`src/rtl/transpose_buf_8x8.sv`:
```
// Ping-pong 8x8 transpose buffer between the row-pass and column-pass binDCT.
// Rows are scaled/saturated on write; columns are read out combinationally from the full bank.
module transpose_buf_8x8 #(
  parameter int IN_WIDTH  = 20,
  parameter int OUT_WIDTH = 12,
  parameter int SHIFT     = 6
) (
  input  logic                        clk,
  input  logic                        rst,
  input  logic signed [IN_WIDTH-1:0]  row_in    [0:7],
  input  logic                        in_valid,
  output logic                        in_ready,
  output logic signed [OUT_WIDTH-1:0] col_out   [0:7],
  output logic                        out_valid,
  input  logic                        out_ready,
  output logic                        out_first,
  output logic                        out_last
);

  localparam logic signed [IN_WIDTH-1:0] SAT_HI = IN_WIDTH'((1 << (OUT_WIDTH - 1)) - 1);
  localparam logic signed [IN_WIDTH-1:0] SAT_LO = ~SAT_HI;

  // Floor-shift (no rounding) followed by a clamp to the column-pass input range.
  function automatic logic signed [OUT_WIDTH-1:0] scale_sat(
    input logic signed [IN_WIDTH-1:0] x
  );
    logic signed [IN_WIDTH-1:0] s;
    s = x >>> SHIFT;
    if (s > SAT_HI) begin
      return SAT_HI[OUT_WIDTH-1:0];
    end else if (s < SAT_LO) begin
      return SAT_LO[OUT_WIDTH-1:0];
    end
    return s[OUT_WIDTH-1:0];
  endfunction

  logic                        wr_bank_q, wr_bank_d;
  logic [2:0]                  wr_row_q,  wr_row_d;
  logic                        rd_bank_q, rd_bank_d;
  logic [2:0]                  rd_col_q,  rd_col_d;
  logic [1:0]                  full_q,    full_d;
  logic signed [OUT_WIDTH-1:0] mem_q [0:1][0:7][0:7];

  logic wr_fire;
  logic rd_fire;

  assign in_ready  = !full_q[wr_bank_q];
  assign out_valid = full_q[rd_bank_q];
  assign out_first = out_valid && (rd_col_q == 3'd0);
  assign out_last  = out_valid && (rd_col_q == 3'd7);
  assign wr_fire   = in_valid && in_ready;
  assign rd_fire   = out_valid && out_ready;

  // Set and clear can land on the same edge but always on different banks.
  always_comb begin
    wr_bank_d = wr_bank_q;
    wr_row_d  = wr_row_q;
    rd_bank_d = rd_bank_q;
    rd_col_d  = rd_col_q;
    full_d    = full_q;
    if (wr_fire) begin
      wr_row_d = wr_row_q + 3'd1;
      if (wr_row_q == 3'd7) begin
        full_d[wr_bank_q] = 1'b1;
        wr_bank_d         = ~wr_bank_q;
      end
    end
    if (rd_fire) begin
      rd_col_d = rd_col_q + 3'd1;
      if (rd_col_q == 3'd7) begin
        full_d[rd_bank_q] = 1'b0;
        rd_bank_d         = ~rd_bank_q;
      end
    end
  end

  always_ff @(posedge clk or negedge rst) begin
    if (!rst) begin
      wr_bank_q <= 1'b0;
      wr_row_q  <= 3'd0;
      rd_bank_q <= 1'b0;
      rd_col_q  <= 3'd0;
      full_q    <= 2'b00;
    end else begin
      wr_bank_q <= wr_bank_d;
      wr_row_q  <= wr_row_d;
      rd_bank_q <= rd_bank_d;
      rd_col_q  <= rd_col_d;
      full_q    <= full_d;
    end
  end

  // Sample storage carries no reset; the full flags alone decide what is live.
  always_ff @(posedge clk) begin
    if (wr_fire) begin
      for (int i = 0; i < 8; i++) begin
        mem_q[wr_bank_q][wr_row_q][i] <= scale_sat(row_in[i]);
      end
    end
  end

  always_comb begin
    for (int r = 0; r < 8; r++) begin
      col_out[r] = '0;
      if (out_valid) begin
        col_out[r] = mem_q[rd_bank_q][r][rd_col_q];
      end
    end
  end

endmodule
```
`config.mk`:
```
export PLATFORM = ihp-sg13g2
export DESIGN_NAME = transpose_buf_8x8
export DESIGN_NICKNAME = d
export VERILOG_FILES = /design/src/rtl/transpose_buf_8x8.sv
export SDC_FILE = /design/constraint.sdc
export NUM_CORES = 2
export LEC_CHECK = 0
export BUFFER_PORTS_ARGS = -buffer_cell sg13g2_buf_2
export CAP_MARGIN = 15
export CELL_PAD_IN_SITES_DETAIL_PLACEMENT = 0
export CELL_PAD_IN_SITES_GLOBAL_PLACEMENT = 2
export CORE_UTILIZATION = 40
export CTS_BUF_LIST = sg13g2_buf_4 sg13g2_buf_8
export CTS_CLUSTER_SIZE = 4
export DETAILED_ROUTE_END_ITERATION = 8
export GPL_TIMING_DRIVEN = 0
export PLACE_DENSITY = 0.69
export SETUP_SLACK_MARGIN = 0.05
export SKIP_CTS_REPAIR_TIMING = 1
export SLEW_MARGIN = 20
export SYNTH_ARGS = -nofsm -noshare
export SYNTH_HDL_FRONTEND = slang
export SYNTH_SLANG_ARGS = --single-unit
```
`constraint.sdc`:
```
create_clock -name clk -period 1.5 [get_ports clk]
set_input_delay 0.15 -clock clk [delete_from_list [all_inputs] [get_ports clk]]
set_output_delay 0.15 -clock clk [all_outputs]
set_load 0.02 [all_outputs]
```
Word-level counts from Yosys, hierarchy flattened
Memories as Yosys holds them, arrays and structs flattened. Cells that the tools add are included.

Memories: 1. Memory bits (writable): 1536. Word-level logic and storage cells: 10928. Input port bits: 164. Bits in registers: 10.

Equal/unequal tests: 2. Multiplexer cells: 5501. Order comparisons: 23. Add/sub/neg operators: 2. Bitwise logic cells: 5383. Reduce and logical (&&, ||, !) cells: 11.

Memory list: mem_q (depth 2, bits a word 768, read ports 1, clocked after memory_dff 0, write ports 1, RTL line 42) `logic signed [OUT_WIDTH-1:0] mem_q [0:1][0:7][0:7];`.

Operators with widths (count): $mux 768 (8); $mux 1 (5407); $or 1x1->1 (5376); $demux 96 s3 (8); $mux 12 (57); $bmux 12 s3 (8); $gt 14x12->1 const B (8); $lt 14x12->1 const B (8); $mux 96 (1); $mux 84 (1); $mux 72 (1); $mux 60 (1); $mux 48 (1); $mux 36 (1); $mux 24 (1); $ge 4x4->1 const B (2); $mux 2 (4); $not 3->4 (2); $logic_and 1x1->1 (7); $add 3x1->3 const B (2); $eq 3x3->1 const B (2); $lt 1x2->1 const B (2); $lt 4x1->1 const B (1); $reduce_and 2->1 (2); 8 further kinds (11).

Longest topological paths before layout
Depth after elaboration: 14. Mapped depth: 10. Mapped depth without buffers: 4.

Worst setup path after synthesis
No wires, ideal clock.

Kind: register -> output. Start: reg rd_col_q[1]. End: out col_out[32] in the netlist's numbering. Data required time: 1350 ps. Arrival: 1175 ps. Slack: 175 ps. Cell stages (with the launch flop): 9. Cells stage by stage: dfrbpq_1 buf_1 buf_4 buf_4 buf_2 mux4_1 mux2_1 nand2_1 o21ai_1.

RTL lines: from (decl) (RTL line 40) `logic [2:0] rd_col_q, rd_col_d;`; from (signal assigned) (RTL line 88) `rd_col_q <= rd_col_d;`; to (decl) (RTL line 13) `output logic signed [OUT_WIDTH-1:0] col_out [0:7],`.

==> impl_metrics.csv <==
group,metric,value,unit
cts,clkSinkCount,1546,
worst_setup_path,r2r_end,"mem_q[1][58]$_DFFE_PP_",
worst_setup_path,reg2reg_depth,11,
route,antenna_left,0,
die,well_tap_count,0,
die,die_y,615,um
worst_setup_path,regToRegSetupSlack,-0.87,ns
grt,grt_pass1_wl,647000,um
route,routedWlPerCell,58.8,um
die,start_util,40.1,%
synthesis,synth_area_per_cell,22.6,um^2
synthesis,post-synth-top-count-cell,"dfrbpq_1",
finish,layoutNonFillerInstCount,8675,
route,drc,0,
grt,antenna_found_initial,8,
die,die-area,378000,um^2
sta,finalCritPeriodShare,170,%
synthesis,postSynthCellCount,5957,
cts,cts_buffer_depth,4,
cts,worstSkewPairLatency,0.53,ns
synthesis,synth_flop_cell,"dfrbpq_1",
cts,htree_levels,6,
sta,skew,0.0157,ns
grt,grt_max_degree,17,
worst_setup_path,crit_required,1.35,ns
power_and_ir_drop,clockPowerShare,19.9,%
synthesis,yosysTopAreaCell,"dfrbpq_1",
route,wl,510000,um
route,firstDrtPassIters,5,
synthesis,ys_ff_latch,1546,
power_and_ir_drop,pwr-share-seq,45.5,%
sta,worstMarginPinSlew,0.760,ns
synthesis,synth_comb_area_leader,"multiplexers",
cts,cts_made_buffers,468,
worst_setup_path,worstPathArrival,2.40,ns
run_status,status,"finished with violations",
power_and_ir_drop,swShare,28.9,%
route,vias_per_cell,6.60,
synthesis,ys_seq_area_share,56.3,%
die,core_area,335000,um^2
die,dieWidth,615,um
power_and_ir_drop,p_leak,11700,nW
finish,layout-drive-gt1-share,15.9,%
sta,fin_crit,2.55,ns
die,ios,264,
cts,cts_tree,"built",
power_and_ir_drop,p_comb_share,34.6,%
min_path,hold_path_depth,6,
sta,hold_viol_final,0,
route,drt_iter0_drc,4932,
sta,rsz0062_at_grt,"true",
finish,final_core_util,50.1,%
cts,clock-root-buffer,"buf_8",
finish,syn2layout_area_growth,24.8,%
synthesis,syn_area,135000,um^2
cts,clk_pin_slew_worst_paths,0.03,ns
placement,numPortBuffers,191,
run,maxCapViolations,0,
sta,max_freq,0.393,GHz
run_status,violations,"max-fanout violations, negative setup slack",
placement,place_congestion,0.551,
synthesis,ys_types,29,
synthesis,synth_common_cells,"dfrbpq_1 (1546), nand2_1 (977), mux2_1 (916)",
placement,placedCellCount,8124,
finish,fillers,18394,
synthesis,synth_compound_area_share,7.82,%
finish,fin_nets,8823,
sta,relSlewSlack,69.7,%
min_path,hold_class,"in -> reg",
worst_setup_path,timing_worst_setup_path_type,"reg -> out",
power_and_ir_drop,peakVddDrop,34.1,mV
placement,dpl_cell_area,151000,um^2
placement,dp_hpwl,391000,um
worst_setup_path,max_stage_delay,0.31,ns
worst_setup_path,reg2reg_from,"wr_row_q[2]$_DFFE_PN0P_",
min_path,min_to,"wr_row_q[1]$_DFFE_PN0P_",
sta,setup_viol,1581,
grt,grt_pass1_vias,55947,
synthesis,synth_warnings,1,
synthesis,synth_simple_gate_area_share,7.27,%
placement,dp_slack,-2.40,ns
power_and_ir_drop,p_switching,54.1,mW
synthesis,synth.area.mux_share,23.0,%
sta,finalWorstSetupSlack,-1.05,ns
worst_setup_path,endpoint_kind,"primary output",
synthesis,synth_top_area_share,56.3,%
min_path,hp-start,"in_valid",
synthesis,synth_area_leaders,"dfrbpq_1 (56%), mux2_1 (12%), mux4_1 (11%)",
power_and_ir_drop,p_int,133,mW
worst_setup_path,cp_slowest_cell,"a22oi_1",
sta,finalMaxSlewViolations,0,
power_and_ir_drop,total_power,187,mW
synthesis,synthXorXnorAreaFrac,0.0863,%
worst_setup_path,cp-start-kind,"flop",
die,rows,153,
worst_setup_path,crit_fanout,8,
finish,fin_area,168000,um^2
route,via_count,57279,
grt,grt_usage,16.8,%
power_and_ir_drop,powerDensity,1110,nW/um^2
sta,drv_fanout,3,
worst_setup_path,worstPathCellList,"buf_8 > nand2_1 > buf_1 > nor2_1 > buf_1 > buf_4 > a22oi_1 > a22oi_1 > buf_2",
grt,overflow,0,
## through the flow
| stage | hold WS, ns | setup TNS, ns |
|---|---|---|
| global placement | 0.271 | -242.92 |
| CTS | -0.249 | -1416.45 |
| detailed placement | 0.275 | -1357.82 |
| floorplan | 0.247 | 0 |
| finish | 0.177 | -680.19 |
| global route | 0.0874 | -741.18 |
## kinds of logic (layout without fill, tap and decap cells)
kind of cell / after synthesis / in the layout
DFF: 1546 / 1546
and+or+nand+nor: 1304 / 1304
muxes: 1292 / 1292
AOI/OAI and AO/OA: 1113 / 1113
buffers and inverters: 693 / 1868
xor gates and xnor gates: 8 / 8
other: 1 / 1544
## layout by cell type, fill, tap and decap left out, types with 8 or more instances in the layout
cell,n
nand2b_1,25
buf_1,564
a21o_1,90
mux2_1,901
o21ai_1,804
buf_8,637
mux2_2,15
nand2_1,971
nor2_1,190
antennanp,8
tiehi,1536
dfrbpq_1,1545
inv_1,8
a22oi_1,32
mux4_1,376
buf_16,80
or4_1,8
a21oi_1,119
buf_4,220
buf_2,355
a21oi_2,59
and2_1,80
nor2b_1,8
## sequential cells by signal, indices dropped and copies added (netlist names)
name	cells
rd_col_q	3
rd_bank_q	1
wr_row_q	3
wr_bank_q	1
mem_q	1536
full_q	2
## power groups by stage
stage	clock [mW]	combinational [mW]	sequential [mW]
3_5_place_dp	0	57.4	85.5
2_1_floorplan	0	33.0	83.3
3_3_place_gp	0	53.8	85.1
5_1_grt	38.8	67.3	86.2
6_report	37.2	64.8	85.2
4_1_cts	36.7	57.7	85.0
## how the worst max path moves through the flow
stage                                  from          end
floorplan           rd_col_q[1]$_DFFE_PN0P_  col_out[32]
global placement    rd_col_q[0]$_DFFE_PN0P_  col_out[58]
detailed placement  rd_col_q[1]$_DFFE_PN0P_  col_out[11]
CTS                 rd_col_q[1]$_DFFE_PN0P_  col_out[11]
global route        rd_col_q[1]$_DFFE_PN0P_  col_out[79]
finish                rd_bank_q$_DFFE_PN0P_   col_out[8]
## layout make-up
cell class                 instances  area (um^2)  share of cell area (%)
sequential                      1546        75700                    45.1
multi-input combinational       3717        51800                    30.8
clock buffer                     477        11300                    6.70
tie                             1536        11100                    6.64
timing repair buffer             699         9150                    5.45
buffer                           683         8810                    5.24
inverter                           8         43.5                  0.0259
antenna                            8         43.5                  0.0259
clock inverter                     1         7.26                 0.00432
## per-layer routing
metal / wire [um] / global-route usage, %
Metal5: 6250 / 0.758
Metal4: 24700 / 1.08
Metal3: 236000 / 28.5
Metal2: 243000 / 37.7
## critical path, delay by kind of cell (launching register included)
kind	cells	cell delay (ns)
buffers and inverters	5	1.07
AOI/OAI and AO/OA	2	0.46
and+or+nand+nor	2	0.15
DFF	1	0.19
Note: power is estimated with default switching activity, not from simulation.
